### src/rtl/alu_wb_ctrl.sv
// ALU writeback / hazard controller: decodes issue, tracks pending multiplies, owns the register-file write port and branch flush.
// Define WB_BYPASS_EN to forward the next writeback and drop the one-cycle RAW bubble on single-cycle results.
module alu_wb_ctrl (
    input  logic        clk_i,
    input  logic        rst_i,
    input  logic        issue_valid_i,
    input  logic [15:0] issue_instr_i,
    input  logic [15:0] alu_out_i,
    input  logic [1:0]  alu_status_i,
    input  logic [15:0] ex_instr_i,
    input  logic        br_taken_i,
    input  logic [15:0] br_target_i,
    output logic        stall_o,
    output logic        flush_o,
    output logic        redirect_valid_o,
    output logic [15:0] redirect_pc_o,
    output logic        wb_en_o,
    output logic [3:0]  wb_addr_o,
    output logic [15:0] wb_data_o,
    output logic        fwd_valid_o,
    output logic [3:0]  fwd_addr_o,
    output logic [15:0] fwd_data_o
);

    typedef enum logic [1:0] {
        S_RUN    = 2'd0,
        S_FLUSH1 = 2'd1,
        S_FLUSH2 = 2'd2
    } state_t;

    state_t      state_q;
    logic        flush_q;
    logic        redirect_valid_q;
    logic [15:0] redirect_pc_q;
    logic        wb_en_q;
    logic [3:0]  wb_addr_q;
    logic [15:0] wb_data_q;
    logic        wb_single_q;
    logic [3:0]  fifo_rd_q [3];
    logic [1:0]  fifo_cnt_q;

    logic        wb_en_d;
    logic [3:0]  wb_addr_d;
    logic [15:0] wb_data_d;
    logic        wb_single_d;
    logic [3:0]  fifo_rd_d [3];
    logic [1:0]  fifo_cnt_d;

    logic [3:0]  op;
    logic        has_rd;
    logic [3:0]  rd;
    logic        src_a_v;
    logic [3:0]  src_a;
    logic        src_b_v;
    logic [3:0]  src_b;
    logic [3:0]  ex_rd;

    logic        mul_ret;
    logic        pop;
    logic        push;
    logic        alu_busy;
    logic        fifo_full;
    logic        raw_fifo;
    logic        raw_wb;
    logic        stall;
    logic        accept;
    logic        iss_wb;

    assign op    = issue_instr_i[15:12];
    assign ex_rd = ex_instr_i[11:8];

    always_comb begin
        has_rd  = 1'b0;
        rd      = issue_instr_i[11:8];
        src_a_v = 1'b0;
        src_a   = issue_instr_i[7:4];
        src_b_v = 1'b0;
        src_b   = issue_instr_i[3:0];
        case (op)
            4'h0, 4'h1, 4'h2, 4'h3, 4'h4, 4'h5: begin
                has_rd  = 1'b1;
                src_a_v = 1'b1;
                src_b_v = 1'b1;
            end
            4'h6, 4'h7, 4'h8, 4'h9, 4'hA: begin
                has_rd  = 1'b1;
                src_b_v = 1'b1;
            end
            4'hD: begin
                src_a   = issue_instr_i[11:8];
                src_a_v = 1'b1;
                src_b_v = 1'b1;
            end
            4'hE: begin
                has_rd = 1'b1;
                rd     = issue_instr_i[3:0];
            end
            4'hF: begin
                has_rd  = 1'b1;
                rd      = issue_instr_i[3:0];
                src_a   = issue_instr_i[11:8];
                src_a_v = 1'b1;
            end
            default: ;
        endcase
    end

    // Hazard detection against pending multiplies and, without bypass, the write in flight
    always_comb begin
        raw_fifo = 1'b0;
        for (int i = 0; i < 3; i++) begin
            if (2'(i) < fifo_cnt_q) begin
                if ((src_a_v && (src_a == fifo_rd_q[i])) ||
                    (src_b_v && (src_b == fifo_rd_q[i]))) begin
                    raw_fifo = 1'b1;
                end
            end
        end
`ifdef WB_BYPASS_EN
        raw_wb = 1'b0;
`else
        raw_wb = wb_en_q && wb_single_q &&
                 ((src_a_v && (src_a == wb_addr_q)) || (src_b_v && (src_b == wb_addr_q)));
`endif
    end

    assign mul_ret   = (alu_status_i != 2'd0);
    assign alu_busy  = mul_ret && (op != 4'h5);
    assign fifo_full = (op == 4'h5) && (fifo_cnt_q == 2'd3) && !mul_ret;
    assign stall     = (state_q == S_RUN) && issue_valid_i &&
                       (alu_busy || raw_fifo || raw_wb || fifo_full);
    assign accept    = issue_valid_i && !stall && (state_q == S_RUN);
    assign pop       = mul_ret && (fifo_cnt_q != 2'd0);
    assign push      = accept && (op == 4'h5);
    assign iss_wb    = accept && has_rd && (op != 4'h5) && !mul_ret;

    // In-order pending-multiply queue; a pop shifts toward the head before any push lands
    always_comb begin
        fifo_rd_d  = fifo_rd_q;
        fifo_cnt_d = fifo_cnt_q;
        if (pop) begin
            fifo_rd_d[0] = fifo_rd_q[1];
            fifo_rd_d[1] = fifo_rd_q[2];
            fifo_cnt_d   = fifo_cnt_q - 2'd1;
        end
        if (push) begin
            for (int i = 0; i < 3; i++) begin
                if (2'(i) == fifo_cnt_d) begin
                    fifo_rd_d[i] = rd;
                end
            end
            fifo_cnt_d = fifo_cnt_d + 2'd1;
        end
    end

    always_comb begin
        wb_en_d     = 1'b0;
        wb_addr_d   = wb_addr_q;
        wb_data_d   = wb_data_q;
        wb_single_d = 1'b0;
        if (pop) begin
            wb_en_d = (ex_rd != 4'd0);
            if (wb_en_d) begin
                wb_addr_d = ex_rd;
                wb_data_d = alu_out_i;
            end
        end else if (iss_wb) begin
            wb_en_d     = (rd != 4'd0);
            wb_single_d = wb_en_d;
            if (wb_en_d) begin
                wb_addr_d = rd;
                wb_data_d = alu_out_i;
            end
        end
    end

    always_ff @(posedge clk_i) begin
        if (rst_i) begin
            state_q          <= S_RUN;
            flush_q          <= 1'b0;
            redirect_valid_q <= 1'b0;
            redirect_pc_q    <= 16'd0;
            wb_en_q          <= 1'b0;
            wb_addr_q        <= 4'd0;
            wb_data_q        <= 16'd0;
            wb_single_q      <= 1'b0;
            fifo_cnt_q       <= 2'd0;
            fifo_rd_q        <= '{default: 4'd0};
        end else begin
            wb_en_q          <= wb_en_d;
            wb_addr_q        <= wb_addr_d;
            wb_data_q        <= wb_data_d;
            wb_single_q      <= wb_single_d;
            fifo_cnt_q       <= fifo_cnt_d;
            fifo_rd_q        <= fifo_rd_d;
            redirect_valid_q <= 1'b0;
            case (state_q)
                S_RUN: begin
                    if (accept && br_taken_i) begin
                        state_q          <= S_FLUSH1;
                        flush_q          <= 1'b1;
                        redirect_valid_q <= 1'b1;
                        redirect_pc_q    <= br_target_i;
                    end
                end
                S_FLUSH1: begin
                    state_q <= S_FLUSH2;
                    flush_q <= 1'b1;
                end
                S_FLUSH2: begin
                    state_q <= S_RUN;
                    flush_q <= 1'b0;
                end
                default: begin
                    state_q <= S_RUN;
                    flush_q <= 1'b0;
                end
            endcase
        end
    end

    assign stall_o          = stall;
    assign flush_o          = flush_q;
    assign redirect_valid_o = redirect_valid_q;
    assign redirect_pc_o    = redirect_pc_q;
    assign wb_en_o          = wb_en_q;
    assign wb_addr_o        = wb_addr_q;
    assign wb_data_o        = wb_data_q;

`ifdef WB_BYPASS_EN
    assign fwd_valid_o = wb_en_d && !rst_i;
    assign fwd_addr_o  = rst_i ? 4'd0 : wb_addr_d;
    assign fwd_data_o  = rst_i ? 16'd0 : wb_data_d;

    logic unused_bits;
    assign unused_bits = ^{ex_instr_i[15:12], ex_instr_i[7:0], wb_single_q};
`else
    assign fwd_valid_o = 1'b0;
    assign fwd_addr_o  = 4'd0;
    assign fwd_data_o  = 16'd0;

    logic unused_bits;
    assign unused_bits = ^{ex_instr_i[15:12], ex_instr_i[7:0]};
`endif

endmodule

### config.mk
export PLATFORM = asap7
export DESIGN_NAME = alu_wb_ctrl
export DESIGN_NICKNAME = d
export VERILOG_FILES = /design/src/rtl/alu_wb_ctrl.sv
export SDC_FILE = /design/constraint.sdc
export NUM_CORES = 1
export LEC_CHECK = 0
export BUFFER_PORTS_ARGS = -buffer_cell BUFx3_ASAP7_75t_R
export CAP_MARGIN = 40
export CORE_AREA = 1 1 14.5 14.7
export CORNER = TC
export CTS_BUF_LIST = BUFx2_ASAP7_75t_R BUFx4_ASAP7_75t_R BUFx8_ASAP7_75t_R
export CTS_CLUSTER_SIZE = 30
export DETAILED_ROUTE_END_ITERATION = 7
export DIE_AREA = 0 0 15.5 15.7
export HOLD_SLACK_MARGIN = 10.0
export PLACE_DENSITY = 0.62
export SYNTH_ARGS = -nofsm -noshare
export SYNTH_HDL_FRONTEND = slang
export SYNTH_SLANG_ARGS = --single-unit
### constraint.sdc
# times in ps, capacitances in fF
create_clock -name clk_i -period 450 [get_ports clk_i]
set_clock_uncertainty 10 [all_clocks]
set_input_delay 45 -clock clk_i [delete_from_list [all_inputs] [get_ports clk_i]]
set_output_delay 45 -clock clk_i [all_outputs]
set_load 1 [all_outputs]
==> results of run 1 <==
## area by class of cell
| cell class | count | share of cell area [%] |
|---|---|---|
| inverters | 50 | 3.31 |
| clock buffers | 8 | 1.26 |
| repair buffers | 141 | 18.1 |
| multi-input cells | 271 | 46.8 |
| flip-flops and latches | 56 | 24.7 |
| tie cells | 21 | 1.39 |
| well taps | 100 | 4.41 |
## stage by stage
stage	instances	util, %	total power [mW]	instance area (um2)
after global routing	647	36.4	0.343	66.1
after global placement	605	34.6	0.256	62.8
after detailed placement	605	34.6	0.257	62.8
after floorplan	451	-	0.234	54.7
final	647	36.4	0.333	66.1
after CTS	647	36.4	0.335	66.1
## critical path, cell delays in order (launching register included)
cell      delay (ps)
DFFHQNx1          69
XNOR2x2           42
OR5x1             51
NAND2x1           13
AO22x1            28
NOR3x1            20
AND4x1            29
BUFx6f            29
AOI21x1           54
OA211x2           45
## routing by layer
metal / routed length, um / GRT usage, % / up-vias
M1: - / - / 1711
M2: 543 / 14.8 / 2388
M3: 623 / 12.7 / 310
M4: 123 / 2.05 / 61
M5: 52 / 1.62 / 0
M6: 0 / 0 / 0
M7: 0 / 0 / -
## where the power goes
group          internal [mW]  switching [mW]  leakage, nW
clock network         0.0321          0.0453        0.972
logic                 0.0528          0.0422         48.9
registers              0.157         0.00360         12.3
## placed cells by master, fill, tap and decap left out, drive strengths merged
cell type / instances
OR2: 12
AO22: 2
BUF: 149
AO221: 16
INV: 50
TIELO: 21
OR3: 11
OR5: 3
XNOR2: 17
OAI21: 10
OR4: 11
AND2: 23
AND4: 23
XOR2: 16
AOI221: 1
AOI21: 8
AND5: 3
OAI22: 2
AOI211: 9
NOR2: 7
DFFHQN: 56
AND3: 9
NAND3: 1
OA22: 1
NAND2: 11
NOR3: 2
OA21: 3
AO21: 33
OA211: 37
## sequential cells by signal, summed over array words and instances, names as in the netlist
signal,cells
wb_en_o,1
wb_data_o,16
fifo_rd_q,12
flush_o,1
fifo_cnt_q,2
wb_single_q,1
redirect_pc_o,16
state_q,2
redirect_valid_o,1
wb_addr_o,4
## how the worst max path moves through the flow
stage                                  to  slack [ps]  depth (start not counted)
2_1_floorplan   fifo_rd_q[0]$_SDFFE_PP0P_          73                         10
5_1_grt         wb_data_o[0]$_SDFFE_PP0P_          28                          9
3_5_place_dp    wb_data_o[8]$_SDFFE_PP0P_          18                         10
6_report        wb_data_o[0]$_SDFFE_PP0P_          43                          9
3_3_place_gp   wb_data_o[11]$_SDFFE_PP0P_          24                         10
4_1_cts        wb_data_o[14]$_SDFFE_PP0P_          44                          9
## kinds of logic after synthesis
logic type	after synthesis	share of synthesized area, %
simple gates	116	20.8
other cells	1	0.0813
xor+xnor	33	9.86
flops	56	30.3
compound gates	122	26.9
buf+inv	103	12.1
==> flow_summary.ini, run 1 <==
[sta]
report.final.slew_viol_count = 0
hold-worst-slack_ps = 18.1
rsz0062_at_grt = false
max_freq_ghz = 2.46
hold_viol = 0
max-slew-margin-rel_pct = 42.2
setup_tns_ps = 0
setup_viol = 0
min_period_ps = 407
min_period_over_period_pct = 90.4
timing.final.ws_setup_ps = 43.3
tightest_slew_ps = 185

[global_routing]
grt_pass1_wl_um = 2070
grt_pass1_vias = 4191
grt_usage_pct = 6.44
grt_start_max_net_pins = 36
grt_overflow = 0

[critical_path]
crit_fanout = 17
crit_start = fifo_rd_q[8]$_SDFF_PP0_
reg2reg_to = wb_data_o[0]$_SDFFE_PP0P_
worstPathArrival_ps = 444
r2r-start = fifo_rd_q[8]$_SDFF_PP0_
worstPathRequired_ps = 488
endpoint_kind = register
cp-start-kind = register
crit_type = register to register
r2r_setup_slack_ps = 43
worstRegToRegCells = 9

[yosys]
netlist_area_um2 = 53.8
synth_most_common_cell = DFFHQNx1
synthTopCellsByCount = 56 x DFFHQNx1, 50 x INVx1, 44 x BUFx2
synth_area_per_cell_um2 = 0.125
syn_inst = 431
synthTopCellsByArea = DFFHQNx1 30%, OA211x2 8.0%, BUFx2 6.0%
ys_seq_elements = 56
async_reset_ff_share_pct = 0
yosysTopAreaCell = DFFHQNx1
synth_ff_type = DFFHQNx1
yosysSeqAreaShare_pct = 30.3
synth_cell_type_count = 34
yosys_warnings = 1
synth_top_cell_area_share_pct = 30.3

[placement]
numPortBuffers = 97
place_ws_ps = 18.0
gp_congestion = 0.579
dpl.hpwl_um = 1010

[route]
vias = 4470
ant_nets = 0
viasPerCell = 6.91
drtIter0Drc = 84
dr.pass1.iters = 4
wl_um = 1340
wl_per_cell_um = 2.08
drc = 0

[power]
power.leakage_nw = 62.3
pwr_density_cell_nw_per_um2 = 5040
irDropWorstVdd_mv = 1.62

[job]
drv_cap = 0

[die]
die_area_um2 = 243
design.core.area_um2 = 182
std_cell_rows = 50
die_h_um = 15.7
floorplan.initialDensity_pct = 29.6
ios = 131
die_w_um = 15.5

[clocking]
cts-root-buf = BUFx4
htreeDepth = 2
clkSinkCount = 56
cts_tree = built
post-cts-setup-buffers = 0
clockBufferDepth = 2
clkTransAtPathRegs_ps = 31
post_cts_resized = 0
cts-buffers-inserted = 5
clock_latency_ps = 59
ctsHoldBuffers = 34

[run_status]
status = finished clean

[final_layout]
antenna_cells = 0
drive_above_1_share_pct = 47.7
seqCellArea_um2 = 16.3
area_delta_synth_final_pct = 22.8
multi_input_area_um2 = 30.9
fill_cells = 881
fin_nets = 616

[hold_path]
hold_path_class = input pin to register
min_from = alu_out_i[11]
hold_end = wb_data_o[11]$_SDFFE_PP0P_
whs_path_depth = 3
(Power assumes the default switching activity.)
==> run 2, diff against run 1 <==
- CORE_AREA: 1 1 14.5 14.7 -> 1 1 13.5 13.7
- DIE_AREA: 0 0 15.5 15.7 -> 0 0 14.5 14.7
- PLACE_DENSITY: 0.62 -> 0.69
- SKIP_CTS_REPAIR_TIMING: unset -> 1
- clock period: 450 -> 520 ps (I/O delays scaled with it)
==> run 2 against run 1 <==
  * Power is 16% lower
  * Cell count down 2.0%
  * Largest cell class unchanged
  * Highest routed layer unchanged
  * Critical path type unchanged
  * Sequential power is 14% lower
  * Design area decreased by 1.3%
  * Largest power group unchanged
  * Combinational power shrank 15%
  * Setup slack improved by 55 ps
==> flow_summary.ini, run 2 (synthesized netlist as in run 1, its figures left out) <==
[die]
floorplan.initialDensity_pct = 34.7
die_h_um = 14.7
design.core.area_um2 = 155
std_cell_rows = 46
die_area_um2 = 213
ios = 131
die_w_um = 14.5

[sta]
setup_viol = 0
max_freq_ghz = 2.37
hold_viol = 0
max-slew-margin-rel_pct = 57.2
hold-worst-slack_ps = 14.0
setup_tns_ps = 0
rsz0062_at_grt = false
min_period_over_period_pct = 81.1
report.final.slew_viol_count = 0
tightest_slew_ps = 137
min_period_ps = 422

[critical_path]
r2r_setup_slack_ps = 98
worstPathRequired_ps = 558
crit_fanout = 17
cp-start-kind = register
crit_type = register to register
reg2reg_to = redirect_pc_o[3]$_SDFFE_PP0P_
worstRegToRegCells = 8
r2r-start = wb_addr_o[2]$_SDFFE_PP0P_
worstPathArrival_ps = 459
endpoint_kind = register

[power]
irDropWorstVdd_mv = 1.29
power.leakage_nw = 60.9
pwr_density_cell_nw_per_um2 = 4310
finalPower_mw = 0.281

[global_routing]
grt_overflow = 0
grt_start_max_net_pins = 28
grt_pass1_wl_um = 2000
grt_usage_pct = 7.17
grt_pass1_vias = 4020

[placement]
numPortBuffers = 97
gp_congestion = 0.573
dpl.hpwl_um = 976
placed_cells = 593

[hold_path]
hold_end = redirect_valid_o$_SDFF_PP0_
whs_path_depth = 2
hold_path_class = input pin to register
min_from = br_taken_i

[route]
wl_um = 1290
ant_nets = 0
wl_per_cell_um = 2.03
vias = 4375
wl_m2_um = 513
drtIter0Drc = 173
wl_m3_um = 587
drc = 0
dr_wl_m4_um = 137
dr.pass1.iters = 4
viasPerCell = 6.90

[final_layout]
layout_commonest_cell = BUFx3
fill_cells = 735
most-common-layout-cells = 103 x BUFx3, 56 x DFFHQNx1, 50 x INVx1
drive_above_1_share_pct = 47.2
final_cells = 634
fin_nets = 611
area_delta_synth_final_pct = 21.1
antenna_cells = 0

[clocking]
clockBufferDepth = 2
htreeDepth = 2
clkTransAtPathRegs_ps = 31
clkSinkCount = 56
cts_tree = built
cts-buffers-inserted = 5
clock_latency_ps = 59
cts-root-buf = BUFx4

[run_status]
status = finished clean

[job]
drv_cap = 0
## run 2: cell count changes in the layout (fill, tap and decap cells not counted), sizes merged
cell,change
INV,+2
BUF,-7
## run 2: where the power goes
| group | switching [mW] | internal, mW |
|---|---|---|
| combinational | 0.0361 | 0.0451 |
| sequential | 0.00337 | 0.136 |
| clock | 0.0397 | 0.0208 |
| total | 0.0792 | 0.202 |
## run 2: worst max path at each step
stage / startpoint / to / slack, ps
final: wb_addr_o[2]$_SDFFE_PP0P_ / redirect_pc_o[3]$_SDFFE_PP0P_ / 98
after CTS: wb_addr_o[2]$_SDFFE_PP0P_ / redirect_pc_o[3]$_SDFFE_PP0P_ / 104
after global routing: wb_addr_o[2]$_SDFFE_PP0P_ / redirect_pc_o[0]$_SDFFE_PP0P_ / 89
after detailed placement: issue_instr_i[14] / wb_data_o[14]$_SDFFE_PP0P_ / 78
after floorplan: issue_instr_i[15] / fifo_rd_q[0]$_SDFFE_PP0P_ / 136
after global placement: issue_instr_i[14] / wb_data_o[14]$_SDFFE_PP0P_ / 82
## run 2: worst max-delay path: stages (launching register included)
cell and delay (ps):
DFFHQNx1 80, XNOR2x2 45, OR5x1 47, NAND2x1 14
AO22x1 28, NOR3x1 20, AND4x1 41, NAND2x1 72
OA211x2 48
## run 2: layout make-up
| class | instances | area, um2 | share of cell area [%] |
|---|---|---|---|
| tap | 92 | 2.68 | 4.12 |
| tie | 21 | 0.919 | 1.41 |
| timing repair buffer | 136 | 11.4 | 17.5 |
| clock buffer | 6 | 0.583 | 0.895 |
| sequential | 56 | 16.3 | 25.1 |
| inverter | 50 | 2.19 | 3.35 |
| multi-input combinational | 271 | 30.9 | 47.5 |
| clock inverter | 2 | 0.131 | 0.201 |
## run 2: metal layers
metal,global-route usage (%),part of all wire (%)
M7,0,0
M2,16.7,40
M6,0,0
M4,2.44,11
M3,13.7,46
M5,2.07,3.7
## run 2: metrics by stage
step                      setup WS [ps]  utilization [%]  cell area (um2)
after floorplan                     136                -             54.7
after global placement             82.1             40.1             62.1
after detailed placement           78.3             40.1             62.1
after CTS                           104             40.5             62.8
after global routing               89.4             42.1             65.2
final                              98.5             42.1             65.2
==> run 3, diff against run 2 <==
- clock period: 520 -> 400 ps (I/O delays scaled with it)
==> run 3 against run 2 <==
  * Cell count is 4.4% higher
  * Register-to-register slack worse by 89 ps
  * Flip-flop and latch count stayed put
  * Core utilization is 1.7 points higher
  * Critical path type unchanged
==> flow_summary.ini, run 3 (synthesized netlist as in run 1, its figures left out) <==
[die]
die_area_um2 = 213
die_h_um = 14.7
design.core.area_um2 = 155
die_w_um = 14.5
std_cell_rows = 46
floorplan.initialDensity_pct = 34.7
ios = 131

[sta]
report.final.slew_viol_count = 0
hold_viol = 0
max_freq_ghz = 2.56
max-slew-margin-rel_pct = 55.6
min_period_ps = 391
min_period_over_period_pct = 97.7
rsz0062_at_grt = false
setup_tns_ps = 0
hold-worst-slack_ps = 12.4
tightest_slew_ps = 142
timing.final.ws_setup_ps = 9.31
setup_viol = 0

[placement]
gp_congestion = 0.581
place_ws_ps = 11.3
dpl.hpwl_um = 1010
numPortBuffers = 97
place_area_um2 = 63.8
placed_cells = 610

[route]
vias = 4554
wl_um = 1330
ant_nets = 0
viasPerCell = 6.88
dr.pass1.iters = 4
drtIter0Drc = 172
drc = 0
wl_per_cell_um = 2.00

[final_layout]
final_area_um2 = 67.8
area_delta_synth_final_pct = 26.0
drive_above_1_share_pct = 49.8
finish.utilization_pct = 43.8
final_cells = 662
fin_nets = 639
most-common-layout-cells = 116 x BUFx3, 56 x DFFHQNx1, 50 x INVx1
layout_commonest_cell = BUFx3
antenna_cells = 0

[global_routing]
grt_pass1_vias = 4113
grt_usage_pct = 7.25
grt_overflow = 0
grt_pass1_wl_um = 2010
grt_start_max_net_pins = 25

[critical_path]
endpoint_kind = register
crit_fanout = 20
crit_end = wb_data_o[2]$_SDFFE_PP0P_
crit_type = register to register
r2r_setup_slack_ps = 9
cp-start-kind = register
reg2reg_to = wb_data_o[2]$_SDFFE_PP0P_
worstPathArrival_ps = 438
worstRegToRegCells = 10
crit_start = wb_addr_o[2]$_SDFFE_PP0P_
worstPathRequired_ps = 447
r2r-start = wb_addr_o[2]$_SDFFE_PP0P_

[clocking]
clockBufferDepth = 2
cts-root-buf = BUFx4
clkSinkCount = 56
clock_latency_ps = 60
clkTransAtPathRegs_ps = 32
htreeDepth = 2
cts-buffers-inserted = 5
cts_tree = built

[hold_path]
hold_path_class = input pin to register

[job]
drv_cap = 0

[power]
irDropWorstVdd_mv = 1.67
finalPower_mw = 0.376
power.leakage_nw = 65.0
pwr_density_cell_nw_per_um2 = 5550

[run_status]
status = finished clean
run 3: changes by cell type in the layout (fill, tap and decap cells not counted):
cell / before / now
BUFx2: 34 / 44
BUFx3: 103 / 116
BUFx6f: 0 / 4
INVx3: 1 / 0
INVx5: 0 / 1
INVx6: 0 / 1
run 3: critical path: stages (launching register included):
cell      delay [ps]
DFFHQNx1          73
XNOR2x2           43
OR5x1             47
NAND2x1           15
AO22x1            28
NOR3x1            20
AND4x1            24
BUFx6f            24
BUFx6f            27
AO221x1           33
OA211x2           35
run 3: layout make-up:
| cell class | instances | area, um2 |
|---|---|---|
| Clock buffer | 5 | 0.510 |
| Clock inverter | 3 | 0.277 |
| Fill cell | 746 | 87.1 |
| Inverter | 50 | 2.19 |
| Multi-Input combinational cell | 271 | 30.9 |
| Sequential cell | 56 | 16.3 |
| Tap cell | 92 | 2.68 |
| Tie cell | 21 | 0.919 |
| Timing Repair Buffer | 164 | 13.9 |
run 3: per-layer routing:
layer,vias to the layer above,GRT usage [%],wire (um)
M2,2393,16.2,490
M7,-,0,0
M6,0,0,0
M4,59,3.11,168
M3,345,13.9,618
M5,0,2.18,50
M1,1757,-,-
run 3: worst min path at each step:
stage,from,endpoint,slack (ps),cells past startpoint
final,alu_out_i[9],wb_data_o[9]$_SDFFE_PP0P_,12,3
after global placement,state_q[0]$_SDFFE_PP0P_,state_q[1]$_SDFFE_PP0P_,47,1
after floorplan,state_q[0]$_SDFFE_PP0P_,state_q[1]$_SDFFE_PP0P_,45,1
after CTS,br_target_i[14],redirect_pc_o[14]$_SDFFE_PP0P_,-6,2
after global routing,alu_out_i[15],wb_data_o[15]$_SDFFE_PP0P_,10,3
after detailed placement,state_q[0]$_SDFFE_PP0P_,state_q[1]$_SDFFE_PP0P_,48,1
run 3: power breakdown:
| part | switching [mW] | leakage [nW] | total, mW | internal [mW] |
|---|---|---|---|---|
| sequential | 0.00392 | 12.3 | 0.181 | 0.177 |
| clock | 0.0561 | 0.929 | 0.0832 | 0.0271 |
| combinational | 0.0488 | 51.8 | 0.112 | 0.0636 |
